===== src/rtl/nibble_reg_loader_pkg.sv =====
// Shared types and elaboration helpers for the nibble-serial register loader.
// The optional readback path is enabled with the LOADER_READBACK_EN macro.
package nibble_loader_pkg;

  typedef enum logic [1:0] {
    ST_IDLE    = 2'd0,
    ST_LOADING = 2'd1,
    ST_FULL    = 2'd2
  } state_e;

  function automatic int beats_f(input int reg_w, input int lanes);
    return reg_w / lanes;
  endfunction

  // A register must hold a whole number of beats, and there must be at least two channels.
  function automatic bit params_legal(input int reg_w, input int lanes, input int num_ch);
    return (lanes > 0) && (reg_w >= lanes) && ((reg_w % lanes) == 0) && (num_ch >= 2);
  endfunction

endpackage


===== src/rtl/nibble_reg_loader_if.sv =====
// Beat bus between the pin mux (master) and the loader (slave).
// The LOADER_READBACK_EN macro decides whether dout carries readback data.
interface nibble_reg_loader_if
  import nibble_loader_pkg::*;
#(
  parameter int LANES  = 4,
  parameter int NUM_CH = 2,
  parameter int REG_W  = 128
);
  localparam int SEL_W = $clog2(NUM_CH);

  logic [LANES-1:0]        din;
  logic [SEL_W-1:0]        sel;
  logic                    wr_en;
  logic                    rd_en;
  logic [NUM_CH-1:0]       clr_mask;
  logic [LANES-1:0]        dout;
  logic [NUM_CH*REG_W-1:0] reg_q;
  logic [NUM_CH-1:0]       full;
  logic [NUM_CH-1:0]       ovf;
  logic                    busy;

  modport master (
    output din, sel, wr_en, rd_en, clr_mask,
    input  dout, reg_q, full, ovf, busy
  );

  modport slave (
    input  din, sel, wr_en, rd_en, clr_mask,
    output dout, reg_q, full, ovf, busy
  );
endinterface


===== src/rtl/nibble_reg_loader_channel.sv =====
// One loader channel: MSB-first shift register, beat counter, fill-state FSM and sticky ovf.
// With LOADER_READBACK_EN defined, rd rotates the register left by one beat.
module loader_channel
  import nibble_loader_pkg::*;
#(
  parameter int LANES = 4,
  parameter int REG_W = 128
) (
  input  logic             clk,
  input  logic             rst,
  input  logic             clr,
  input  logic             wr,
  input  logic             rd,
  input  logic [LANES-1:0] din,
  output logic [REG_W-1:0] q,
  output logic             full,
  output logic             ovf,
  output logic             loading
);
  localparam int BEATS = beats_f(REG_W, LANES);
  localparam int CNT_W = $clog2(BEATS + 1);

  logic [CNT_W-1:0] cnt, cnt_nxt;
  logic [REG_W-1:0] q_nxt;
  logic             ovf_nxt;
  state_e           state;

  // The beat counter is the state register; the FSM state is a decode of it.
  always_comb begin
    // NOTE: every output of this block gets a default first so no path infers a latch.
    q_nxt   = q;
    cnt_nxt = cnt;
    ovf_nxt = ovf;
    if (cnt == '0)                      state = ST_IDLE;
    else if (cnt == CNT_W'(BEATS))      state = ST_FULL;
    else                                state = ST_LOADING;

    if (clr) begin
      q_nxt   = '0;
      cnt_nxt = '0;
      ovf_nxt = 1'b0;
    end else if (wr) begin
      if (state == ST_FULL) begin
        ovf_nxt = 1'b1;
      end else begin
        q_nxt   = (q << LANES) | REG_W'(din);
        cnt_nxt = cnt + CNT_W'(1);
      end
    end
`ifdef LOADER_READBACK_EN
    else if (rd) begin
      q_nxt = (q << LANES) | (q >> (REG_W - LANES));
    end
`endif
  end

`ifndef LOADER_READBACK_EN
  logic unused_rd;
  assign unused_rd = rd;
`endif

  always_ff @(posedge clk) begin
    // NOTE: sequential state uses non-blocking assignments so all flops update together.
    if (rst) begin
      q   <= '0;
      cnt <= '0;
      ovf <= 1'b0;
    end else begin
      q   <= q_nxt;
      cnt <= cnt_nxt;
      ovf <= ovf_nxt;
    end
  end

  assign full    = (state == ST_FULL);
  assign loading = (state == ST_LOADING);

endmodule


===== src/rtl/nibble_reg_loader.sv =====
// Multi-channel nibble-serial register loader: sel decode, channel array, busy and readback.
// Readback (rd_en rotate and registered dout) exists only when LOADER_READBACK_EN is defined.
module nibble_reg_loader
  import nibble_loader_pkg::*;
#(
  parameter int LANES  = 4,
  parameter int NUM_CH = 2,
  parameter int REG_W  = 128
) (
  input  logic               clk,
  input  logic               rst,
  nibble_reg_loader_if.slave bus
);
  localparam int SEL_W = $clog2(NUM_CH);

  if (!params_legal(REG_W, LANES, NUM_CH)) begin : g_param_err
    $error("nibble_reg_loader: REG_W must be a multiple of LANES and NUM_CH >= 2");
  end

  logic [NUM_CH-1:0] sel_hit;
  logic [NUM_CH-1:0] wr_vec;
  logic [NUM_CH-1:0] rd_vec;
  logic [NUM_CH-1:0] full_vec;
  logic [NUM_CH-1:0] ovf_vec;
  logic [NUM_CH-1:0] loading_vec;
  logic [REG_W-1:0]  ch_q [NUM_CH];

  // An out-of-range sel matches no channel, so its beat is silently dropped.
  always_comb begin
    sel_hit = '0;
    for (int k = 0; k < NUM_CH; k++) begin
      sel_hit[k] = (bus.sel == SEL_W'(k));
    end
  end

  assign wr_vec = sel_hit & {NUM_CH{bus.wr_en}};
  assign rd_vec = sel_hit & {NUM_CH{bus.rd_en}};

  for (genvar k = 0; k < NUM_CH; k++) begin : g_ch
    loader_channel #(
      .LANES (LANES),
      .REG_W (REG_W)
    ) u_ch (
      .clk     (clk),
      .rst     (rst),
      .clr     (bus.clr_mask[k]),
      .wr      (wr_vec[k]),
      .rd      (rd_vec[k]),
      .din     (bus.din),
      .q       (ch_q[k]),
      .full    (full_vec[k]),
      .ovf     (ovf_vec[k]),
      .loading (loading_vec[k])
    );
    assign bus.reg_q[k*REG_W +: REG_W] = ch_q[k];
  end

  assign bus.full = full_vec;
  assign bus.ovf  = ovf_vec;
  assign bus.busy = |loading_vec;

`ifdef LOADER_READBACK_EN
  logic [LANES-1:0] rd_nib;
  logic             rd_go;
  logic [LANES-1:0] dout_q;

  // dout captures the top beat before the rotate, mirroring what the channel shifts out.
  always_comb begin
    rd_nib = '0;
    rd_go  = 1'b0;
    for (int k = 0; k < NUM_CH; k++) begin
      if (sel_hit[k]) begin
        rd_nib = ch_q[k][REG_W-1 -: LANES];
        rd_go  = bus.rd_en && !bus.wr_en && !bus.clr_mask[k];
      end
    end
  end

  always_ff @(posedge clk) begin
    if (rst)        dout_q <= '0;
    else if (rd_go) dout_q <= rd_nib;
  end

  assign bus.dout = dout_q;
`else
  assign bus.dout = '0;
`endif

endmodule


===== src/flat_wrapper.sv =====
// flat-port wrapper written by rule: the top's interface ports become plain ports
module nibble_reg_loader_flat import nibble_loader_pkg::*;
#(
  parameter int LANES  = 4,
  parameter int NUM_CH = 2,
  parameter int REG_W  = 128
)
  (clk, rst, bus_din, bus_sel, bus_wr_en, bus_rd_en, bus_clr_mask, bus_dout, bus_reg_q, bus_full, bus_ovf, bus_busy);
  nibble_reg_loader_if #(.LANES(LANES), .NUM_CH(NUM_CH), .REG_W(REG_W)) bus_i ();
  input  logic clk;
  input  logic rst;
  input wire logic [$bits(bus_i.din)-1:0] bus_din;
  input wire logic [$bits(bus_i.sel)-1:0] bus_sel;
  input wire logic [$bits(bus_i.wr_en)-1:0] bus_wr_en;
  input wire logic [$bits(bus_i.rd_en)-1:0] bus_rd_en;
  input wire logic [$bits(bus_i.clr_mask)-1:0] bus_clr_mask;
  output wire logic [$bits(bus_i.dout)-1:0] bus_dout;
  output wire logic [$bits(bus_i.reg_q)-1:0] bus_reg_q;
  output wire logic [$bits(bus_i.full)-1:0] bus_full;
  output wire logic [$bits(bus_i.ovf)-1:0] bus_ovf;
  output wire logic [$bits(bus_i.busy)-1:0] bus_busy;
  assign bus_i.din = bus_din;
  assign bus_i.sel = bus_sel;
  assign bus_i.wr_en = bus_wr_en;
  assign bus_i.rd_en = bus_rd_en;
  assign bus_i.clr_mask = bus_clr_mask;
  assign bus_dout = bus_i.dout;
  assign bus_reg_q = bus_i.reg_q;
  assign bus_full = bus_i.full;
  assign bus_ovf = bus_i.ovf;
  assign bus_busy = bus_i.busy;
  nibble_reg_loader #(.LANES(LANES), .NUM_CH(NUM_CH), .REG_W(REG_W)) u_core (.clk(clk), .rst(rst), .bus(bus_i));
endmodule

===== config.mk =====
export PLATFORM = asap7
export DESIGN_NAME = nibble_reg_loader_flat
export DESIGN_NICKNAME = d
export VERILOG_FILES = /design/src/rtl/nibble_reg_loader_pkg.sv /design/src/rtl/nibble_reg_loader_if.sv /design/src/rtl/nibble_reg_loader_channel.sv /design/src/rtl/nibble_reg_loader.sv /design/src/flat_wrapper.sv
export SDC_FILE = /design/constraint.sdc
export NUM_CORES = 1
export LEC_CHECK = 0
export ABC_AREA = 1
export BUFFER_PORTS_ARGS = -buffer_cell BUFx2_ASAP7_75t_R
export CORE_UTILIZATION = 35
export CORNER = TC
export CTS_CLUSTER_SIZE = 20
export DETAILED_ROUTE_END_ITERATION = 8
export SYNTH_ARGS = -nofsm -noshare
export SYNTH_HDL_FRONTEND = slang
export SYNTH_SLANG_ARGS = --single-unit

===== constraint.sdc =====
# times in ps, capacitances in fF
create_clock -name clk -period 380 [get_ports clk]
set_input_delay 76 -clock clk [delete_from_list [all_inputs] [get_ports clk]]
set_output_delay 76 -clock clk [all_outputs]
set_load 1 [all_outputs]

==> After elaboration in Yosys (flattened, before gate mapping) <==
Index checks and enable logic that the tools add are counted.
{ "totals": {"regBits": 270} }
{ "classes": {"mux": 4, "n_reduce_logical": 9, "n_bitwise": 6, "n_eq_ne": 6, "add_sub_neg": 2} }
{ "ops": {"columns": ["op", "count"], "rows": [
  ["bitwise OR 128 x 4 -> 128 bit", 2],
  ["adder 6 x 1 -> 6 bit (second input constant)", 2],
  ["equality test 6 bit (second input constant)", 2],
  ["zero test 6 bit", 2],
  ["two-way mux 2 bit", 4],
  ["AND reduction 2 bit", 4],
  ["OR reduction 2 bit", 3],
  ["equality test 2 x 1 -> 1 bit (second input constant)", 2],
  ["equality test 2 bit (second input constant)", 2],
  ["NOT 1 bit", 3],
  ["bitwise AND 2 bit", 1]
]} }

==> Logic depth before layout (Yosys ltp) <==
Gate-level depths: netlist (run 1).
{ "depth": {"depth_word": 6, "ltp_mapped": 7, "ltp_nobuf": 6} }

==> Cells and area by module <==
From an unflattened synthesis (run 1), not the netlist that was laid out.
{ "hier_totals": {"cells_unflattened": 1480, "area_unflattened_um2": 210.856} }
{ "by_module_without_submodules": {"columns": ["mod", "instances", "area_each_um2", "cells_per_inst", "seq_area_each_um2"], "rows": [
  ["loader_channel", 2, 104.889, 733, 39.366],
  ["nibble_reg_loader", 1, 1.079, 14, 0.000]
]} }

==> Worst setup path before layout (run 1) <==
Ideal clock, no wire load.
{ "synth_timing": {"path_type": "register to register", "start": "register u_core.g_ch[0].u_ch.cnt[4]", "end": "register u_core.g_ch[0].u_ch.cnt[5]", "t_required_ps": 358.4, "path_buffers": 2, "period_less_slack_ps": 251.2, "arrival_time_ps": 229.6, "setup_slack_ps": 128.8, "path_stages_with_launch": 8, "cell_sequence": "DFFHQNx1 INVx1 NOR2x1 AOI21x1 BUFx3 BUFx4f OAI21x1 AOI21x1"} }
{ "synth_between": {"elab_chain_len": 6, "word_cells_on_any_way": 8, "cone_classes": "add/sub: 1; eq/ne: 2; mux: 2; bitwise: 1; reduce/logical: 2"} }
{ "synth_rtl": {"columns": ["item", "line", "text"], "rows": [
  ["start, declared", "nibble_reg_loader_channel.sv:23", "logic [CNT_W-1:0] cnt, cnt_nxt;"],
  ["start signal, assigned", "nibble_reg_loader_channel.sv:70", "cnt <= cnt_nxt;"],
  ["equality test 6 bit", "nibble_reg_loader_channel.sv:35", "else if (cnt == CNT_W'(BEATS)) state = ST_FULL;"],
  ["two-way mux 2 bit", "nibble_reg_loader_channel.sv:35", null],
  ["two-way mux 2 bit", "nibble_reg_loader_channel.sv:34", "if (cnt == '0) state = ST_IDLE;"],
  ["equality test 2 bit", "nibble_reg_loader_channel.sv:43", "if (state == ST_FULL) begin"],
  ["NOT 1 bit (no source line)", null, null],
  ["AND reduction 2 bit (no source line)", null, null]
]} }
Several ways; a longest one is shown, not always the timed one.
A chain may end at the register's enable or synchronous reset.

==> Worst setup path after layout (run 1) <==
{ "layout_timing": {"start": "register u_core.g_ch[0].u_ch.cnt[3]", "end": "output bus_busy"} }
{ "layout_between": {"elab_chain_len": 5, "word_cells_on_any_way": 6, "cone_classes": "eq/ne: 2; mux: 2; reduce/logical: 2"} }
{ "layout_rtl": {"columns": ["item", "line", "text"], "rows": [
  ["equality test 6 bit", "nibble_reg_loader_channel.sv:35", null],
  ["two-way mux 2 bit", "nibble_reg_loader_channel.sv:35", null],
  ["two-way mux 2 bit *", "nibble_reg_loader_channel.sv:34", null],
  ["equality test 2 x 1 -> 1 bit *", "nibble_reg_loader_channel.sv:76", "assign loading = (state == ST_LOADING);"],
  ["OR reduction 2 bit *", "nibble_reg_loader.sv:60", "assign bus.busy = |loading_vec;"],
  ["end, declared", "flat_wrapper.sv:21", "output wire logic [$bits(bus_i.busy)-1:0] bus_busy;"]
]} }
Mark *: on every way between the ends. The rest lies on a longest branch, timed or not.

==> key figures, run 1 <==
Timing
  • Worst slew pin tran: ~220 ps
  • Post-route worst setup slack: between 30 and 40 ps
  • Tcrit/Tclk final: 0.908
  • Endpoints failing setup: 0
  • Hold Vio Cnt, Final: 0
  • Relative slew slack: 0.311
  • Min Tclk post-route: around 340 ps
  • Worst Skew: about 9.5 ps
  • Max Freq: 2900 MHz
  • Max Slew Vio Count: 0
  • RSZ-0062 raised after global routing: false
  • Setup tns final: 0 ps

Yosys
  • Synth Instances: ~1200
  • Syn_area_per_cell: 0.142 sq um
  • Synth cell types: 20
  • Post-synthesis sequential area ratio: 0.453
  • Yosys Warn Count: 1
  • Post-Syn Area: approximately 170 sq um
  • Synth Register Bits: 270

Placement
  • Detail Placement HPWL: 2350 um
  • Dpl ws: roughly 76 ps
  • Placer Congestion: ~0.55
  • IO Port Bufs: 270

Clock network
  • Post-CTS setup buffers: 0
  • Hold_buf cts: 0
  • CTS sink cnt: 270
  • CTS Buf Count: 17
  • Clock Root Buffer: BUFx8
  • Skew-Pair Late Insertion Delay: between 80 and 90 ps
  • Post-CTS sizing: 0
  • Worst-path clk slew: around 16 ps
  • Clock Path Buffers: 3
  • H-tree lvl count: 1
  • CTS tree: done

Floorplanning
  • Total die area: 590 sq um
  • Die Height: roughly 24 um
  • Initial Util: 0.353
  • Die span in x: 24.3 um
  • Area of the core: 493 sq um
  • Row count: 82
  • I/O Pins: around 280

Worst setup path
  • R2r setup slk: 46 ps
  • Critical-path maximum fanout: 5
  • Most frequent CP cell: NAND2x1
  • Critical path launch point type: flip-flop
  • Critical Path RT: ~300 ps
  • WP data arrival: ~270 ps
  • Critical path cell sequence: NAND2x1 -> NOR2x1 -> NAND2x1 -> OR4x1 -> BUFx2
  • Crit end category: output port
  • Worst Path Class, Setup: reg2out
  • Slowest stage cell, crit path: DFFHQNx1
  • CP max stage delay: about 71 ps

Cells and area
  • Share of post-route cells with drive strength above 1: 0.227
  • Fin nets: about 1500
  • Layout Area Growth over Synthesis: 14.4%
  • Fillers: about 2400
  • ANT cells: 0
  • Final design utilization: 0.404

Routing
  • Initial DRC Count: 224
  • First-pass DRT Iterations: 4
  • Antenna Violating Nets Remaining: 0
  • Routed vias: approximately 10000
  • Avg Vias per Cell: about 6.4
  • WL final: 3280 um
  • DRC Markers: 0
  • Routed length per instance: 2.03 um

Global route
  • GRT overflow: 0
  • GR Util All Layers: 0.0660
  • Number of global-route vias before repair: around 9800
  • First-pass GRT wire length: just over 5000 um
  • Largest net degree at the start of global routing: between 100 and 150

Run
  • Max Cap Viol: 0

Pwr
  • Tot Pwr: roughly 1.7 mW
  • Pwr dens: 8410 nW/um^2
  • Total leakage power: ~150 nW
  • Peak supply drop: between 3000 and 4000 uV

Status
  • Status: finished, final reports clean

Worst hold path
  • Hold crit path type: in2reg
critical path: cells and delay by family, from the launching register on:
family        cells  cell delay (ps)
simple gates      4               86
flops             1               71
buf+inv           1               23
sequential cells by signal, summed over array words and instances, names as in the netlist:
signal and count:
u_core.g_ch.u_ch.q 256, u_core.g_ch.u_ch.cnt 12, u_core.g_ch.u_ch.ovf 2
final cells by class:
class | count | area, sq um | area share
multi-input combinational | 583 | 74.4 | 0.374
sequential | 270 | 78.7 | 0.396
timing repair buffer | 290 | 22.8 | 0.115
tie | 4 | 0.175 | 0.000880
clock inverter | 2 | 0.219 | 0.00110
clock buffer | 20 | 5.41 | 0.0272
tap | 164 | 4.78 | 0.0241
inverter | 279 | 12.3 | 0.0618
synthesized netlist by cell type (all sizes together):
library cell  instances  area, sq um
NOR3                  1        0.160
OR2                   2        0.175
AND2                  7        0.612
TIELO                 1       0.0437
AOI211              256         44.8
OA21                  1        0.102
NOR2                273         23.9
XOR2                  4        0.642
AND3                  1       0.0875
OAI21                 8        0.933
AO21                  3        0.262
BUF                  94         8.43
OR4                   1        0.102
INV                 279         12.2
AOI21                13         1.52
NAND2                13         1.14
DFFHQN              270         78.7
metal layers:
layer / track usage / routed length [um]
M5: 0.0171 / 127
M7: 0 / 0
M3: 0.114 / 1380
M4: 0.0345 / 366
M6: 0 / 0
M2: 0.161 / 1410
cells in the final DEF, fill, tap and decap left out, types with 2 or more instances in the layout:
| master | synthesis | final |
|---|---|---|
| BUFx10 | 0 | 5 |
| AO21x1 | 3 | 3 |
| NAND2x1 | 13 | 13 |
| BUFx6f | 11 | 9 |
| AOI21x1 | 13 | 13 |
| AOI211x1 | 256 | 256 |
| AND2x2 | 7 | 7 |
| OR2x2 | 2 | 2 |
| INVx1 | 279 | 277 |
| TIELOx1 | 1 | 4 |
| XOR2x2 | 4 | 4 |
| BUFx16f | 0 | 14 |
| OAI21x1 | 8 | 8 |
| DFFHQNx1 | 270 | 270 |
| NOR2x1 | 273 | 273 |
| BUFx8 | 0 | 3 |
| BUFx3 | 38 | 6 |
| BUFx2 | 40 | 271 |
| INVx4 | 0 | 2 |
logic make-up after synthesis:
family          Yosys count  synth area share
buf+inv                 373             0.119
other cells               1          0.000252
xor+xnor                  4           0.00369
flops                   270             0.453
compound gates          281             0.274
simple gates            298             0.150
path summary, 6_finish.rpt:
path,start,to,cells past startpoint
hold / removal,bus_din[1],u_core.g_ch[0].u_ch.q[1],3
hold reg to reg,u_core.g_ch[1].u_ch.q[100],u_core.g_ch[1].u_ch.q[104],1
setup / recovery,u_core.g_ch[0].u_ch.cnt[3],bus_busy,5
setup reg to reg,u_core.g_ch[0].u_ch.cnt[4],u_core.g_ch[0].u_ch.q[68],6
power by group:
part / internal (mW) / total [mW] / switching [mW]
combinational: 0.0646 / 0.190 / 0.125
sequential: 0.877 / 0.893 / 0.0161
clock: 0.301 / 0.589 / 0.288
through the flow:
step | hold WS [ps] | area [sq um] | std cells
finish | 19.8 | 199 | 1612
global route | 16.5 | 199 | 1612
CTS | 17.0 | 199 | 1612
detailed placement | 57.5 | 193 | 1590
global placement | 57.0 | 193 | 1590
floorplan | 56.4 | 174 | 1230
Note: power is estimated with default switching activity, not from simulation.
==> run 2, diff against run 1 <==
CORE_UTILIZATION = 50   (was 35)
GPL_TIMING_DRIVEN = 0   (was default)
PLACE_DENSITY = 0.75   (was default)
==> key figures, run 2 (same netlist as run 1, synthesis figures left out) <==
Status
  • Status: finished, final reports clean

Timing
  • Hold Vio Cnt, Final: 0
  • Relative slew slack: 0.762
  • Worst Skew: roughly 6.3 ps
  • Worst slew pin tran: approximately 76 ps
  • Tcrit/Tclk final: 0.935
  • Max Freq: between 2000 and 3000 MHz
  • Post-route worst setup slack: roughly 25 ps
  • Endpoints failing setup: 0
  • Min Tclk post-route: 355 ps
  • RSZ-0062 raised after global routing: false
  • Max Slew Vio Count: 0
  • Setup tns final: 0 ps

Clock network
  • Clock Root Buffer: BUFx4
  • H-tree lvl count: 2
  • CTS tree: done
  • Skew-Pair Late Insertion Delay: 92 ps
  • Post-CTS setup buffers: 0
  • CTS sink cnt: 270
  • Worst-path clk slew: roughly 16 ps
  • Clock Path Buffers: 3
  • Hold_buf cts: 0
  • CTS Buf Count: 34
  • Post-CTS sizing: 0

Worst setup path
  • Critical Path RT: just over 300 ps
  • Critical-path maximum fanout: 4
  • CP max stage delay: 69 ps
  • Critical path launch point type: flip-flop
  • WP data arrival: around 280 ps
  • Cell family with most CP delay: buffers and inverters
  • Crit end category: output port
  • Worst Path Class, Setup: reg2out
  • WP buf/inv: 3
  • Slowest stage cell, crit path: DFFHQNx1
  • Critical path cell sequence: INVx1 -> NOR2x1 -> AND2x2 -> BUFx2 -> BUFx2
  • Most frequent CP cell: BUFx2

Floorplanning
  • Area of the core: 341 sq um
  • I/O Pins: 276
  • Die Height: ~21 um
  • Total die area: around 430 sq um
  • Initial Util: 0.510
  • Row count: about 70
  • Die span in x: 20.6 um

Cells and area
  • Sequential Area: about 79 sq um
  • Top Registers: u_core.g_ch.u_ch.q: 256 flops, u_core.g_ch.u_ch.cnt: 12 flops, u_core.g_ch.u_ch.ovf: 2 flops
  • Footprint of the multi-input gates: around 74 sq um
  • Fin nets: between 1500 and 2000
  • Layout Area Growth over Synthesis: 18.3%
  • Count of non-filler cells in the finished layout: around 1700
  • Fillers: roughly 1800
  • Share of post-route cells with drive strength above 1: 0.279
  • Most common cell after layout, fill and taps aside: BUFx2
  • Most flop-heavy register: u_core.g_ch.u_ch.q
  • ANT cells: 0
  • Number of flip-flops in the largest register: between 200 and 300
  • Final design utilization: 0.603
  • Most frequent cells in the layout: BUFx2, INVx1, NOR2x1

Pwr
  • Clk pwr share: 0.384
  • Peak supply drop: ~2400 uV
  • Switching pwr: 442 uW
  • Sw Ratio: 0.248
  • Share of power burned in registers: 0.503
  • Total leakage power: approximately 160 nW
  • Combinational Power Share: 0.114
  • Internal cell power: about 1.3 mW
  • Pwr dens: 8650 nW/um^2

Routing
  • WL M2: about 1300 um
  • M4 WL: roughly 400 um
  • DRC Markers: 0
  • WL final: roughly 3400 um
  • Avg Vias per Cell: between 6 and 7
  • Routed vias: 10939
  • Routed length per instance: about 2 um
  • First-pass DRT Iterations: 4
  • Initial DRC Count: around 160
  • Antenna Violating Nets Remaining: 0
  • M3 wire len: 1570 um

Placement
  • IO Port Bufs: 270
  • Detail Placement HPWL: 2590 um
  • Dpl ws: slightly above 80 ps
  • Placed Cells: roughly 1600
  • Placer Congestion: between 0.5 and 0.6

Global route
  • GRT overflow: 0
  • First-pass GRT wire length: 5400 um
  • GR Util All Layers: 0.0960
  • Largest net degree at the start of global routing: 12
  • Number of global-route vias before repair: approximately 11000

Run
  • Max Cap Viol: 0

Worst hold path
  • Hold crit path type: in2reg
run 2: cell types whose count changed in the layout (fill, tap and decap cells not counted), sizes merged:
cell and change:
INV -1, BUF +110
run 2: final cells by class:
cell class              instances  share of cell area
flip-flops and latches        270               0.383
multi-input cells             583               0.362
inverters                     279              0.0593
well taps                     136              0.0193
clock inverters                 1            0.000354
repair buffers                270              0.0957
clock buffers                  56              0.0391
tie cells                       4            0.000851
plain buffers                  94              0.0410
run 2: layer usage:
metal / global-route usage / vias up / share of wire
M5: 0.0222 / 0 / 0.035
M3: 0.183 / 525 / 0.46
M6: 0 / 0 / 0
M1: - / 4481 / -
M4: 0.0521 / 177 / 0.12
M2: 0.215 / 5756 / 0.39
M7: 0 / - / 0
run 2: worst reg2reg max path, delay by kind of cell (launching register included):
family	cells	stage delay, ps
buffers and inverters	3	107
DFF	1	69
AOI/OAI and AO/OA	2	42
and+or+nand+nor	2	38
run 2: per-stage QoR:
step	area, sq um	hold WS (ps)	power [mW]
4_1_cts	206	13.7	1.79
3_3_place_gp	198	56.9	1.12
5_1_grt	206	12.0	1.83
3_5_place_dp	198	57.4	1.12
6_report	206	16.8	1.78
2_1_floorplan	174	56.4	1.07
run 2: worst paths after layout:
kind | depth (start not counted) | slack [ps] | end | start
max | 5 | 25 | bus_full[0] | u_core.g_ch[0].u_ch.cnt[4]
min | 3 | 17 | u_core.g_ch[1].u_ch.q[1] | bus_din[1]
max reg2reg | 7 | 109 | u_core.g_ch[0].u_ch.q[79] | u_core.g_ch[0].u_ch.cnt[4]
min reg2reg | 1 | 53 | u_core.g_ch[1].u_ch.q[45] | u_core.g_ch[1].u_ch.q[41]
run 2: power groups by stage:
stage | combinational, mW | clock [mW] | sequential [mW]
6_report | 0.202 | 0.682 | 0.894
5_1_grt | 0.215 | 0.720 | 0.894
4_1_cts | 0.205 | 0.690 | 0.895
3_5_place_dp | 0.203 | 0 | 0.921
3_3_place_gp | 0.202 | 0 | 0.921
2_1_floorplan | 0.155 | 0 | 0.918
==> run 3, diff against run 2 <==
CORE_ASPECT_RATIO = 1.2   (was default)
HOLD_SLACK_MARGIN = 15.0   (was default)
==> key figures, run 3 (same netlist as run 1, synthesis figures left out) <==
Status
  • Status: finished, final reports clean

Routing
  • WL final: ~3500 um
  • M3 wire len: ~1600 um
  • WL M2: 1330 um
  • DRC Markers: 0
  • Antenna Violating Nets Remaining: 0
  • Routed vias: ~11000
  • Routed length per instance: around 2.0 um
  • Avg Vias per Cell: 6.38
  • M4 WL: 380 um
  • Initial DRC Count: roughly 200
  • First-pass DRT Iterations: 4

Global route
  • GRT overflow: 0
  • Number of global-route vias before repair: roughly 11000
  • Largest net degree at the start of global routing: 15
  • First-pass GRT wire length: about 5500 um
  • GR Util All Layers: 0.0970

Cells and area
  • Layout Area Growth over Synthesis: 18.3%
  • Count of non-filler cells in the finished layout: about 1700
  • Final design utilization: 0.599
  • Most common cell after layout, fill and taps aside: BUFx2
  • Most flop-heavy register: u_core.g_ch.u_ch.q
  • Finished Cell Area: approximately 200 sq um
  • Most frequent cells in the layout: BUFx2, INVx1, NOR2x1
  • Top Registers: u_core.g_ch.u_ch.q: 256 flops, u_core.g_ch.u_ch.cnt: 12 flops, u_core.g_ch.u_ch.ovf: 2 flops
  • Fin nets: ~1600
  • Share of post-route cells with drive strength above 1: 0.280
  • ANT cells: 0
  • Number of flip-flops in the largest register: 256

Timing
  • Endpoints failing setup: 0
  • Worst slew pin tran: 79.8 ps
  • Max Slew Vio Count: 0
  • Post-route worst setup slack: just over 20 ps
  • Tcrit/Tclk final: 0.945
  • RSZ-0062 raised after global routing: false
  • Relative slew slack: 0.751
  • Worst Skew: between 6 and 7 ps
  • Min Tclk post-route: around 360 ps
  • Max Freq: between 2000 and 3000 MHz
  • Worst Hold Slack: 23.9 ps
  • Hold Vio Cnt, Final: 0
  • Setup tns final: 0 ps

Placement
  • Detail Placement HPWL: about 2600 um
  • IO Port Bufs: 270
  • Post-DP Area: 198 sq um
  • Placed Cells: about 1700
  • Dpl ws: around 79 ps
  • Placer Congestion: between 0.5 and 0.6

Clock network
  • Worst-path clk slew: 16 ps
  • H-tree lvl count: 1
  • Post-CTS sizing: 0
  • CTS Buf Count: 31
  • Clock Path Buffers: 3
  • CTS sink cnt: 270
  • CTS tree: done
  • Skew-Pair Late Insertion Delay: a little over 100 ps
  • Clock Root Buffer: BUFx4

Floorplanning
  • Row count: between 70 and 80
  • Area of the core: about 340 sq um
  • I/O Pins: about 280
  • Initial Util: 0.506
  • Total die area: 426 sq um
  • Die span in x: 19.0 um
  • Die Height: between 20 and 25 um

Worst setup path
  • Worst Path Class, Setup: reg2out
  • WP data arrival: 283 ps
  • Critical path launch point type: flip-flop
  • R2R depth: 7
  • R2r setup slk: about 110 ps
  • Critical Path RT: about 300 ps
  • Worst r2r src: u_core.g_ch[1].u_ch.cnt[0]
  • Crit end category: output port
  • R2R Path End: u_core.g_ch[1].u_ch.q[82]
  • Critical-path maximum fanout: 3

Pwr
  • Switching pwr: approximately 430 uW
  • Share of power burned in registers: 0.524
  • Sw Ratio: 0.252
  • Combinational Power Share: 0.119
  • Clk pwr share: 0.357
  • Total leakage power: 162 nW
  • Peak supply drop: slightly above 3000 uV
  • Pwr dens: just over 8000 nW/um^2
  • Internal cell power: around 1.3 mW
  • Tot Pwr: ~1.7 mW

Worst hold path
  • Hold crit path type: in2reg
  • Hold Path Origin: bus_din[1]
  • Endpoint, Worst Hold: u_core.g_ch[1].u_ch.q[1]
  • Hold depth: 4

Run
  • Max Cap Viol: 0
## run 3: timing repair
item,in CTS,in global routing
hold endpoints to repair,10,2
setup buffers,0,3
hold buffers,6,2
endpoints found under the setup margin,0,1
## run 3: worst max-delay path, stage by stage (launching register included)
cell and delay, ps:
DFFHQNx1 64, NAND2x1 28, NOR2x1 24, AND2x2 26, BUFx2 18, BUFx2 20
## run 3: worst max path at each step
stage | slack, ps | depth (start not counted) | start | to
2_1_floorplan | 129 | 7 | u_core.g_ch[0].u_ch.cnt[4] | u_core.g_ch[0].u_ch.cnt[5]
6_report | 21 | 5 | u_core.g_ch[0].u_ch.cnt[0] | bus_full[0]
4_1_cts | 10 | 5 | u_core.g_ch[0].u_ch.cnt[4] | bus_full[0]
5_1_grt | 2 | 5 | u_core.g_ch[0].u_ch.cnt[3] | bus_busy
3_3_place_gp | 80 | 6 | rst | u_core.g_ch[1].u_ch.q[101]
3_5_place_dp | 79 | 6 | rst | u_core.g_ch[1].u_ch.q[28]
## run 3: cell type report
class,instances,area [sq um]
Sequential cell,270,78.7
Clock buffer,48,6.79
Tie cell,4,0.175
Buffer,94,8.43
Inverter,279,12.2
Timing Repair Buffer,281,20.5
Tap cell,150,4.37
Multi-Input combinational cell,583,74.4
Fill cell,1770,138
## run 3: power groups by stage
stage,combinational (mW),sequential (mW),clock (mW)
2_1_floorplan,0.155,0.918,0
3_3_place_gp,0.202,0.921,0
3_5_place_dp,0.204,0.921,0
4_1_cts,0.206,0.894,0.619
5_1_grt,0.216,0.893,0.645
6_report,0.203,0.894,0.608
## run 3: routing by layer
metal	share of wire	up-vias	track usage
M1	-	4491	-
M2	0.38	5743	0.215
M3	0.47	533	0.195
M4	0.11	138	0.0411
M5	0.035	0	0.0238
M6	0	0	0
M7	0	-	0
